==> src/rtl/mips_pkg.sv <==
// Shared types and widths for the MIPS pipeline memory stage.
package mips_pkg;

  localparam int WORD_W = 32;
  localparam int REG_W  = 5;

  typedef enum logic {
    IDLE   = 1'b0,
    ACCESS = 1'b1
  } state_t;

  function automatic logic [WORD_W-1:0] word_addr(input logic [WORD_W-1:0] addr);
    return {addr[WORD_W-1:2], 2'b00};
  endfunction

endpackage

==> src/rtl/mem_wb_reg.sv <==
// MEM/WB pipeline register: the valid/enable/fault flags update every cycle,
// while data and register index only change when a new bundle is loaded.
module mem_wb_reg
  import mips_pkg::*;
(
  input  logic              clk,
  input  logic              reset,
  input  logic              load,
  input  logic              valid_nxt,
  input  logic              reg_write_nxt,
  input  logic              misaligned_nxt,
  input  logic [REG_W-1:0]  write_reg_nxt,
  input  logic [WORD_W-1:0] data_nxt,
  output logic              wb_valid,
  output logic              wb_reg_write,
  output logic [REG_W-1:0]  wb_write_reg,
  output logic [WORD_W-1:0] wb_data,
  output logic              misaligned
);

  always_ff @(posedge clk) begin
    if (reset) begin
      wb_valid     <= 1'b0;
      wb_reg_write <= 1'b0;
      misaligned   <= 1'b0;
      wb_write_reg <= '0;
      wb_data      <= '0;
    end else begin
      wb_valid     <= valid_nxt;
      wb_reg_write <= reg_write_nxt;
      misaligned   <= misaligned_nxt;
      if (load) begin
        wb_write_reg <= write_reg_nxt;
        wb_data      <= data_nxt;
      end
    end
  end

endmodule

==> src/rtl/mem_stage.sv <==
// MIPS memory-access stage: word load/store over a req/ack handshake with stall.
// Define MEM_ALIGN_CHECK_EN to trap misaligned memory ops instead of issuing them.
//
// state  | meaning
// IDLE   | accepting EX/MEM; non-memory ops pass straight to write-back
// ACCESS | request outstanding to data memory, waiting for dmem_ack
module mem_stage
  import mips_pkg::*;
(
  input  logic              clk,
  input  logic              reset,
  input  logic              ex_valid,
  input  logic [WORD_W-1:0] alu_result,
  input  logic [WORD_W-1:0] write_data,
  input  logic              mem_read,
  input  logic              mem_write,
  input  logic              reg_write,
  input  logic [REG_W-1:0]  write_reg,
  output logic              stall,
  output logic              dmem_req,
  output logic              dmem_we,
  output logic [WORD_W-1:0] dmem_addr,
  output logic [WORD_W-1:0] dmem_wdata,
  input  logic              dmem_ack,
  input  logic [WORD_W-1:0] dmem_rdata,
  output logic              wb_valid,
  output logic              wb_reg_write,
  output logic [REG_W-1:0]  wb_write_reg,
  output logic [WORD_W-1:0] wb_data,
  output logic              misaligned
);

  state_t state, state_nxt;

  logic [WORD_W-1:0] addr_q;
  logic [WORD_W-1:0] wdata_q;
  logic              we_q;
  logic              rw_q;
  logic [REG_W-1:0]  wreg_q;

  logic mem_op;
  logic align_fault;
  logic issue;

  logic              wb_load;
  logic              wb_valid_nxt;
  logic              wb_rw_nxt;
  logic              wb_mis_nxt;
  logic [REG_W-1:0]  wb_wreg_nxt;
  logic [WORD_W-1:0] wb_data_nxt;

  assign mem_op = ex_valid & (mem_read | mem_write);

`ifdef MEM_ALIGN_CHECK_EN
  assign align_fault = mem_op & (alu_result[1:0] != 2'b00);
`else
  assign align_fault = 1'b0;
`endif

  assign issue = mem_op & ~align_fault;

  always_comb begin
    state_nxt    = state;
    stall        = 1'b0;
    wb_load      = 1'b0;
    wb_valid_nxt = 1'b0;
    wb_rw_nxt    = 1'b0;
    wb_mis_nxt   = 1'b0;
    wb_wreg_nxt  = wreg_q;
    wb_data_nxt  = addr_q;
    case (state)
      IDLE: begin
        if (issue) begin
          stall     = 1'b1;
          state_nxt = ACCESS;
        end else if (ex_valid) begin
          // Plain ALU results and trapped misaligned ops both retire next cycle.
          wb_load      = 1'b1;
          wb_valid_nxt = 1'b1;
          wb_data_nxt  = alu_result;
          wb_wreg_nxt  = write_reg;
          wb_rw_nxt    = reg_write & ~align_fault;
          wb_mis_nxt   = align_fault;
        end
      end
      ACCESS: begin
        stall = ~dmem_ack;
        if (dmem_ack) begin
          state_nxt    = IDLE;
          wb_load      = 1'b1;
          wb_valid_nxt = 1'b1;
          wb_data_nxt  = we_q ? addr_q : dmem_rdata;
          wb_rw_nxt    = rw_q & ~we_q;
        end
      end
      default: state_nxt = IDLE;
    endcase
  end

  always_ff @(posedge clk) begin
    if (reset) begin
      state   <= IDLE;
      addr_q  <= '0;
      wdata_q <= '0;
      we_q    <= 1'b0;
      rw_q    <= 1'b0;
      wreg_q  <= '0;
    end else begin
      state <= state_nxt;
      if (state == IDLE && issue) begin
        addr_q  <= alu_result;
        wdata_q <= write_data;
        // A simultaneous read+write is carried out as a store.
        we_q    <= mem_write;
        rw_q    <= reg_write & ~mem_write;
        wreg_q  <= write_reg;
      end
    end
  end

  assign dmem_req   = (state == ACCESS);
  assign dmem_we    = we_q;
  assign dmem_addr  = word_addr(addr_q);
  assign dmem_wdata = wdata_q;

  mem_wb_reg u_wb (
    .clk            (clk),
    .reset          (reset),
    .load           (wb_load),
    .valid_nxt      (wb_valid_nxt),
    .reg_write_nxt  (wb_rw_nxt),
    .misaligned_nxt (wb_mis_nxt),
    .write_reg_nxt  (wb_wreg_nxt),
    .data_nxt       (wb_data_nxt),
    .wb_valid       (wb_valid),
    .wb_reg_write   (wb_reg_write),
    .wb_write_reg   (wb_write_reg),
    .wb_data        (wb_data),
    .misaligned     (misaligned)
  );

endmodule

==> config.mk <==
export PLATFORM = asap7
export DESIGN_NAME = mem_stage
export DESIGN_NICKNAME = d
export VERILOG_FILES = /design/src/rtl/mips_pkg.sv /design/src/rtl/mem_wb_reg.sv /design/src/rtl/mem_stage.sv
export SDC_FILE = /design/constraint.sdc
export NUM_CORES = 1
export LEC_CHECK = 0
export ABC_AREA = 1
export BUFFER_PORTS_ARGS = -buffer_cell BUFx4_ASAP7_75t_R
export CORE_MARGIN = 2.5
export CORE_UTILIZATION = 50
export CORNER = TC
export DETAILED_ROUTE_END_ITERATION = 12
export PLACE_DENSITY = 0.8
export REMOVE_ABC_BUFFERS = 1
export SYNTH_ARGS = -nofsm -noshare
export SYNTH_HDL_FRONTEND = slang
export SYNTH_SLANG_ARGS = --single-unit
==> constraint.sdc <==
# times in ps, capacitances in fF
create_clock -name clk -period 260 [get_ports clk]
set_input_delay 13 -clock clk [delete_from_list [all_inputs] [get_ports clk]]
set_output_delay 13 -clock clk [all_outputs]
set_load 1 [all_outputs]
==> results of run 1 <==
## layout make-up
class / count / area share, %
clock buffer: 13 / 1.09
tie: 3 / 0.0998
clock inverter: 3 / 0.222
tap: 98 / 2.17
timing repair buffer: 444 / 31.8
inverter: 143 / 4.89
sequential: 111 / 24.7
multi-input combinational: 404 / 35.1
## layer usage
| layer | GRT usage, % | share of wire (%) | vias to the layer above |
|---|---|---|---|
| M1 | - | - | 3128 |
| M2 | 19.2 | 34 | 4182 |
| M3 | 17.4 | 44 | 601 |
| M4 | 6.58 | 17 | 115 |
| M5 | 3.02 | 5.0 | 0 |
| M6 | 0 | 0 | 0 |
| M7 | 0 | 0 | - |
## cells by family (layout without fill, tap and decap cells)
group           after synthesis  count (layout)  share of synthesized area, %
simple gates                 89              89                          10.9
flops                       111             111                          35.1
buf+inv                     236             603                          15.5
other cells                   1               3                        0.0474
compound gates              315             315                          38.5
## report_power, final
group,internal [mW],switching [mW]
sequential,0.558,0.0190
combinational,0.253,0.227
clock,0.104,0.174
## through the flow
stage	total power, mW	setup slack, ps	instance area (µm²)	utilization (%)	hold slack, ps
global placement	0.999	15.1	112	62.9	39.9
global route	1.37	-4.36	131	73.6	0.306
finish	1.34	3.50	131	73.6	1.81
detailed placement	1.00	14.3	112	62.9	41.0
CTS	1.31	-1.16	128	71.6	0.0264
floorplan	0.839	-328	84.4	-	7.71
## worst max-delay path, delay by kind of cell (launching register included)
family | cells | cell delay [ps]
simple gates | 2 | 35
flops | 1 | 73
compound gates | 1 | 13
buf+inv | 3 | 52
## timing repair
item / in CTS / in global routing
hold buffers: 173 / 6
setup buffers: 8 / 11
pin swaps: 3 / 2
resized for setup: 12 / 31
endpoints found under the setup margin: 2 / 40
endpoints found under the hold margin: 109 / 6
gates cloned: 1 / 4
## placed cells by master (no fill, tap or decap), drive strengths merged
cell type  netlist  layout
AND3            11      11
BUF             93     457
AOI21          106     106
AO21             9       9
TIELO            1       3
NOR2            43      43
INV            143     146
OA21           124     124
AND2             4       4
NAND2            3       3
AOI22           27      27
OAI21           49      49
NAND3           28      28
DFFHQN         111     111
## worst paths after layout
path	start	endpoint	slack, ps	depth (start not counted)
worst max-delay path	dmem_req	stall	3	6
worst max register to register	dmem_req	u_wb.wb_data[2]	4	10
worst min-delay path	write_reg[4]	u_wb.wb_write_reg[4]	2	5
worst min register to register	addr_q[4]	addr_q[4]	52	1
==> results.sh, run 1 <==
export IMPL_synth_largest_area_cell="DFFHQNx1"
export IMPL_dr_pass1_iters=3
export IMPL_path_clk_slew_ps=33
export IMPL_ctsHtreeMaxLevel=3
export IMPL_synth_seq_cells=111
export IMPL_skew_ps=5.80
export IMPL_dr_total_vias=8026
export IMPL_multi_input_area_um2=46.2
export IMPL_asyncSetResetFlopFracSynth_pct=0
export IMPL_slew_headroom_pct=75.5
export IMPL_drt_vias_per_instance=6.58
export IMPL_max_stage_delay_ps=73
export IMPL_grt_max_degree=45
export IMPL_synthesis_instances=752
export IMPL_syn_area_um2=92.2
export IMPL_nFillCells=822
export IMPL_finalCriticalPeriod_ps=257
export IMPL_dieArea_um2=345
export IMPL_seq_area_um2=32.4
export IMPL_synthTopCellsByArea="DFFHQNx1 35%, OA21x2 14%, AOI21x1 13%"
export IMPL_nNetsFinal=1224
export IMPL_ys_seq_area_share_pct=35.1
export IMPL_critPathSlowestCell="DFFHQNx2"
export IMPL_drc=0
export IMPL_peakVddDrop_mv=3.91
export IMPL_grt_pass1_vias=7393
export IMPL_drt_total_wl_um=2780
export IMPL_dr_wl_m4_um=475
export IMPL_crit_fanout=2
export IMPL_wl_m2_um=944
export IMPL_drtAntennaViolNets=0
export IMPL_cts_tree="built"
export IMPL_die_h_um=18.6
export IMPL_fmax_mhz=3900
export IMPL_ctsRootBufferMaster="BUFx4"
export IMPL_worstMarginPinSlew_ps=78.4
export IMPL_drive_above_1_share_pct=54.4
export IMPL_start_util_pct=51.6
export IMPL_crit_required_ps=247
export IMPL_yosysMostFrequentCell="INVx1"
export IMPL_rows=49
export IMPL_rsz0062_at_grt="yes"
export IMPL_synth_main_ff_cell="DFFHQNx1"
export IMPL_finalSetupTns_ps=0
export IMPL_startpoint_type="flop"
export IMPL_power_leakage_nw=127
export IMPL_cap_viol_max_count=0
export IMPL_yosysWarnings=1
export IMPL_ios=215
export IMPL_wl_per_cell_um=2.28
export IMPL_hpwlAfterDp_um=1880
export IMPL_outcome="complete, no violations"
export IMPL_synth_avg_cell_area_um2=0.123
export IMPL_crit_chain="NAND2x2, NOR2x2, INVx3, BUFx12f, OAI21x1, BUFx4f"
export IMPL_grt_overflow_total=0
export IMPL_wl_m3_um=1220
export IMPL_portBuffers=211
export IMPL_numPlacedInstances=1000
export IMPL_area_growth_synth_to_final_pct=42.6
export IMPL_min_path_type="input port to flop"
export IMPL_coreArea_um2=179
export IMPL_grt_pass1_wl_um=4110
export IMPL_p_per_area_mw_per_mm2=10200
export IMPL_slew_viol_final=0
export IMPL_crit_type="flop to output pin"
export IMPL_fp_dieW_um=18.6
export IMPL_place_congestion=0.558
export IMPL_grt_total_usage_pct=9.38
export IMPL_cts_buffers=9
export IMPL_clock_sinks=111
export IMPL_finalNonFillerCells=1219
export IMPL_setup_viol=0
export IMPL_n_antenna_cell=0
export IMPL_clockBufferDepth=2
export IMPL_period_share_pct=98.7
export IMPL_yosysUniqueCellTypes=24
export IMPL_cp_arrival_ps=244
export IMPL_hold_viol_final=0
export IMPL_drt_iter0_markers=138
export IMPL_insertion_delay_ps=70
export IMPL_crit_path_end_kind="output pin"
export IMPL_yosysTopAreaCellShare_pct=35.1
export IMPL_ys_top_cells_by_count="138 x INVx1, 124 x OA21x2, 111 x DFFHQNx1, 106 x AOI21x1, 60 x BUFx2"
Power figures use the tool's default switching activity.
==> run 2: changes to the inputs <==
--- a/config.mk
+++ b/config.mk
@@ -11,7 +11,7 @@
 export CORE_UTILIZATION = 50
 export CORNER = TC
 export DETAILED_ROUTE_END_ITERATION = 12
-export PLACE_DENSITY = 0.8
+export PLACE_DENSITY = 0.85
 export REMOVE_ABC_BUFFERS = 1
 export SYNTH_ARGS = -nofsm -noshare
 export SYNTH_HDL_FRONTEND = slang
==> constraint.sdc (replaced) <==
# times in ps, capacitances in fF
create_clock -name clk -period 260 [get_ports clk]
set_input_delay 39 -clock clk [delete_from_list [all_inputs] [get_ports clk]]
set_output_delay 39 -clock clk [all_outputs]
set_load 1 [all_outputs]
==> run 2 against run 1 <==
  * The run now ends with setup timing unresolved
  * Routed wire length down 8.9%
  * Critical path depth down 1
  * Worst setup slack worse by 16 ps
  * Sequential share of layout area up 2.1 points
  * Maximum frequency down 5.8%
  * Core utilization down 5.7 points
  * Clock skew down 0.93 ps
  * Global-route usage down 0.56 points
  * Clock-buffer cell count down 1
  * Die area unchanged
  * Register-to-register slack better by 2 ps
  * Worst hold slack better by 1.3 ps
==> results.sh, run 2 (synthesis gave the netlist of run 1 again) <==
export IMPL_r2r_start="dmem_req"
export IMPL_insertion_delay_ps=68
export IMPL_grt_pass1_wl_um=3830
export IMPL_worst_slack_ps=-12.2
export IMPL_setup_viol=1
export IMPL_n_antenna_cell=0
export IMPL_grt_total_usage_pct=8.82
export IMPL_clockBufferDepth=2
export IMPL_ios=215
export IMPL_grt_max_degree=66
export IMPL_clock_sinks=111
export IMPL_fmax_mhz=3670
export IMPL_fp_dieW_um=18.6
export IMPL_startpoint_type="flop"
export IMPL_grt_pass1_vias=6922
export IMPL_drt_vias_per_instance=6.75
export IMPL_path_clk_slew_ps=33
export IMPL_portBuffers=211
export IMPL_critPathBufInv=2
export IMPL_ctsHtreeMaxLevel=3
export IMPL_layout_commonest_cell="BUFx4"
export IMPL_drc=0
export IMPL_power_leakage_nw=115
export IMPL_seq_area_um2=32.4
export IMPL_die_h_um=18.6
export IMPL_coreArea_um2=179
export IMPL_total_power_mw=1.32
export IMPL_drt_iter0_markers=109
export IMPL_nNetsFinal=1104
export IMPL_violations="setup timing"
export IMPL_cts_buffers=9
export IMPL_peakVddDrop_mv=4.21
export IMPL_ctsRootBufferMaster="BUFx4"
export IMPL_skew_ps=4.87
export IMPL_drt_total_wl_um=2530
export IMPL_worstMarginPinSlew_ps=90.7
export IMPL_post_place_ws_ps=8.41
export IMPL_crit_required_ps=221
export IMPL_fin_area_um2=121
export IMPL_crit_chain="NAND2x2, NOR2x2, INVx3, OAI21x1, BUFx4f"
export IMPL_dr_pass1_iters=3
export IMPL_cap_viol_max_count=0
export IMPL_cp_num_cells=5
export IMPL_r2r_cells=8
export IMPL_period_share_pct=105
export IMPL_crit_path_end_kind="output pin"
export IMPL_startpoint="dmem_req"
export IMPL_final_cell_mix="219 x BUFx4, 138 x INVx1, 124 x OA21x2, 109 x DFFHQNx1, 106 x AOI21x1"
export IMPL_hpwlAfterDp_um=1870
export IMPL_slew_viol_final=0
export IMPL_critical_path_top_delay_family="flip-flops"
export IMPL_area_growth_synth_to_final_pct=31.5
export IMPL_finalNonFillerCells=1099
export IMPL_cp_arrival_ps=233
export IMPL_wl_per_cell_um=2.30
export IMPL_dieArea_um2=345
export IMPL_multi_input_area_um2=45.5
export IMPL_crit_type="flop to output pin"
export IMPL_finalCriticalPeriod_ps=272
export IMPL_p_per_area_mw_per_mm2=10900
export IMPL_rows=49
export IMPL_nFillCells=892
export IMPL_numPlacedInstances=1000
export IMPL_grt_overflow_total=0
export IMPL_critPathSlowestCell="DFFHQNx2"
export IMPL_cts_tree="built"
export IMPL_hold_viol_final=0
export IMPL_drtAntennaViolNets=0
export IMPL_min_path_type="input port to flop"
export IMPL_rsz0062_at_grt="yes"
export IMPL_place_congestion=0.543
export IMPL_drive_above_1_share_pct=47.9
export IMPL_placed_area_um2=112
export IMPL_start_util_pct=51.6
export IMPL_dr_total_vias=7418
export IMPL_outcome="finished, violations left"
export IMPL_finalSetupTns_ps=-12.2
export IMPL_crit_fanout=4
export IMPL_slew_headroom_pct=71.7
export IMPL_hp_start="reg_write"
export IMPL_max_stage_delay_ps=78
export IMPL_hold_depth=3
==> run 2: cell count changes in the layout (fill, tap and decap cells not counted), moves of 2 or more <==
cell     previous run  this run
BUFx2             180        69
NOR2x1             30        40
NOR2x2             13         3
BUFx12f             7         0
BUFx3              29        27
BUFx4             221       219
BUFx4f              4         2
BUFx8               0         2
==> run 2: final timing paths <==
check	end	slack (ps)
max reg2reg	u_wb.wb_write_reg[4]	7
min	rw_q	3
max	stall	-12
min reg2reg	wreg_q[1]	52
==> run 2: per-stage QoR <==
step | utilization (%) | hold WS [ps]
after floorplan | - | 33.7
after global placement | 62.9 | 52.6
after detailed placement | 62.9 | 53.1
after CTS | 67.6 | 0.260
after global routing | 67.9 | 0.493
final | 67.9 | 3.16
==> run 2: final cells by class <==
cell class                      count  share of cell area, %
Tie cell                            3                  0.108
Clock inverter                      4                  0.337
Sequential cell                   111                   26.7
Inverter                          143                   5.30
Clock buffer                       12                   1.35
Tap cell                           98                   2.36
Multi-Input combinational cell    404                   37.5
Timing Repair Buffer              324                   26.3
==> run 2: layer usage <==
| metal | GRT usage [%] | vias up | wire [µm] |
|---|---|---|---|
| M6 | 0 | 0 | 0 |
| M3 | 15.3 | 540 | 1050 |
| M2 | 18.0 | 3894 | 878 |
| M4 | 7.03 | 96 | 466 |
| M5 | 3.34 | 0 | 138 |
| M1 | - | 2888 | - |
| M7 | 0 | - | 0 |
==> run 2: power breakdown <==
| group | switching, mW | leakage [nW] | internal, mW |
|---|---|---|---|
| Combinational | 0.210 | 87.4 | 0.221 |
| Sequential | 0.0189 | 25.2 | 0.558 |
| Clock | 0.180 | 2.68 | 0.131 |
| Total | 0.409 | 115 | 0.909 |
==> run 2: timing repair <==
item / in CTS / in global routing
endpoints found under the setup margin: 2 / 47
gates resized for setup: 9 / 3
hold buffers: 68 / 0
setup buffers: 7 / 6
pin swaps: 1 / 1
hold endpoints to repair: 98 / 0
cloned: 2 / 0
==> run 2: worst min-delay path, stage by stage <==
cell	delay [ps]
BUFx4	23
NAND3x1	17
AOI21x1	10
==> run 3: changes to the inputs <==
--- a/config.mk
+++ b/config.mk
@@ -12,7 +12,6 @@
 export CORNER = TC
 export DETAILED_ROUTE_END_ITERATION = 12
 export PLACE_DENSITY = 0.85
-export REMOVE_ABC_BUFFERS = 1
 export SYNTH_ARGS = -nofsm -noshare
 export SYNTH_HDL_FRONTEND = slang
 export SYNTH_SLANG_ARGS = --single-unit
==> constraint.sdc (replaced) <==
# times in ps, capacitances in fF
create_clock -name clk -period 340 [get_ports clk]
set_input_delay 51 -clock clk [delete_from_list [all_inputs] [get_ports clk]]
set_output_delay 51 -clock clk [all_outputs]
set_load 1 [all_outputs]
==> run 3 against run 2 <==
  * The flow now finishes without violations
  * Clock-buffer cell count decreased by 1
  * Register-to-register slack improved by 66 ps
  * Combinational power decreased by 30%
  * Worst hold slack improved by 3.0 ps
  * Sequential power decreased by 24%
  * Via count decreased by 5.4%
  * Clock power decreased by 32%
  * Flip-flop and latch count unchanged
  * Cell area decreased by 7.0%
  * Sequential share of layout area increased by 2.0 points
  * Clock skew increased by 0.83 ps
  * First-iteration DRC count increased by 28%
==> results.sh, run 3 (synthesis gave the netlist of run 1 again) <==
export IMPL_outcome="complete, no violations"
export IMPL_slew_viol_final=0
export IMPL_finalCriticalPeriod_ps=317
export IMPL_period_share_pct=93.2
export IMPL_grt_overflow_total=0
export IMPL_area_growth_synth_to_final_pct=22.3
export IMPL_n_antenna_cell=0
export IMPL_grt_total_usage_pct=8.24
export IMPL_wl_per_cell_um=2.38
export IMPL_hpwlAfterDp_um=1820
export IMPL_fp_dieW_um=18.6
export IMPL_critical_path_top_delay_family="buffers and inverters"
export IMPL_power_leakage_nw=104
export IMPL_grt_pass1_vias=6360
export IMPL_postCtsSetupRepairBufs=0
export IMPL_drive_above_1_share_pct=42.4
export IMPL_ctsRootBufferMaster="BUFx4"
export IMPL_place_congestion=0.558
export IMPL_peakVddDrop_mv=2.98
export IMPL_min_path_type="input port to flop"
export IMPL_max_stage_delay_ps=81
export IMPL_start_util_pct=51.6
export IMPL_crit_chain="BUFx3, OAI21x1, BUFx4"
export IMPL_whs_ps=6.17
export IMPL_cts_tree="built"
export IMPL_startpoint_type="flop"
export IMPL_hold_depth=3
export IMPL_dr_total_vias=7016
export IMPL_finalSetupTns_ps=0
export IMPL_cp_num_cells=3
export IMPL_clock_sinks=111
export IMPL_ios=215
export IMPL_critPathBufInv=2
export IMPL_ctsHtreeMaxLevel=3
export IMPL_cap_viol_max_count=0
export IMPL_setup_viol=0
export IMPL_worstMarginPinSlew_ps=161
export IMPL_drt_iter0_markers=139
export IMPL_coreArea_um2=179
export IMPL_crit_required_ps=289
export IMPL_nNetsFinal=1010
export IMPL_grt_pass1_wl_um=3580
export IMPL_crit_type="flop to output pin"
export IMPL_rsz0062_at_grt="no"
export IMPL_critPathSlowestCell="DFFHQNx2"
export IMPL_insertion_delay_ps=70
export IMPL_drt_total_wl_um=2390
export IMPL_dr_pass1_iters=4
export IMPL_cp_arrival_ps=266
export IMPL_total_power_uw=953
export IMPL_cts_resized=0
export IMPL_fmax_mhz=3160
export IMPL_final_cell_mix="220 x BUFx4, 138 x INVx1, 124 x OA21x2, 109 x DFFHQNx1, 106 x AOI21x1"
export IMPL_crit_path_end_kind="output pin"
export IMPL_drc=0
export IMPL_slew_headroom_pct=49.8
export IMPL_drtAntennaViolNets=0
export IMPL_rows=49
export IMPL_crit_fanout=19
export IMPL_clockBufferDepth=2
export IMPL_portBuffers=211
export IMPL_p_per_area_mw_per_mm2=8450
export IMPL_cts_buffers=9
export IMPL_r2r_cells=5
export IMPL_drt_vias_per_instance=6.98
export IMPL_skew_ps=5.70
export IMPL_nFillCells=949
export IMPL_hold_viol_final=0
export IMPL_ctsHoldBuffers=1
export IMPL_grt_max_degree=78
export IMPL_path_clk_slew_ps=35
export IMPL_layout_commonest_cell="BUFx4"
export IMPL_dieArea_um2=345
export IMPL_die_h_um=18.6
[run 3: cell types whose count changed in the layout (fill, tap and decap cells not counted), sizes merged]
| cell | before | now |
|---|---|---|
| BUF | 336 | 241 |
| CKINVDC | 0 | 1 |
[run 3: metal layers]
layer / global-route usage, % / vias to the layer above / wire length (µm)
M1: - / 2700 / -
M2: 16.1 / 3705 / 805
M3: 14.9 / 483 / 1030
M4: 5.73 / 128 / 376
M5: 4.04 / 0 / 178
M6: 0 / 0 / 0
M7: 0 / - / 0
[run 3: report_power, final]
part	switching, mW	internal (mW)	total (mW)
clock	0.137	0.0744	0.212
sequential	0.0143	0.427	0.441
combinational	0.153	0.147	0.301
total	0.305	0.649	0.953
[run 3: worst paths after layout]
check | start | to | slack (ps)
max | dmem_req | stall | 23
min | alu_result[28] | u_wb.wb_data[28] | 6
max reg2reg | dmem_req | dmem_wdata[14] | 73
min reg2reg | addr_q[31] | addr_q[31] | 52
[run 3: cell type report]
class | count | area, µm² | area share [%]
clock buffers | 11 | 1.24 | 1.10
clock inverters | 5 | 0.671 | 0.594
inverters | 143 | 6.42 | 5.69
multi-input cells | 404 | 45.5 | 40.3
flip-flops and latches | 111 | 32.4 | 28.7
well taps | 98 | 2.86 | 2.53
tie cells | 3 | 0.131 | 0.116
repair buffers | 230 | 23.6 | 20.9
[run 3: per-stage QoR]
stage	instance area (µm²)	cells	utilization, %	setup slack, ps
floorplan	92.3	754	-	115
global placement	111	987	62.0	82.9
detailed placement	111	987	62.0	79.7
CTS	113	1004	63.1	16.9
global route	113	1005	63.2	9.11
finish	113	1005	63.2	23.0
[run 3: worst min-delay path, cell delays in order]
cell and delay (ps):
BUFx4 23, AOI22x1 12, AOI21x1 9
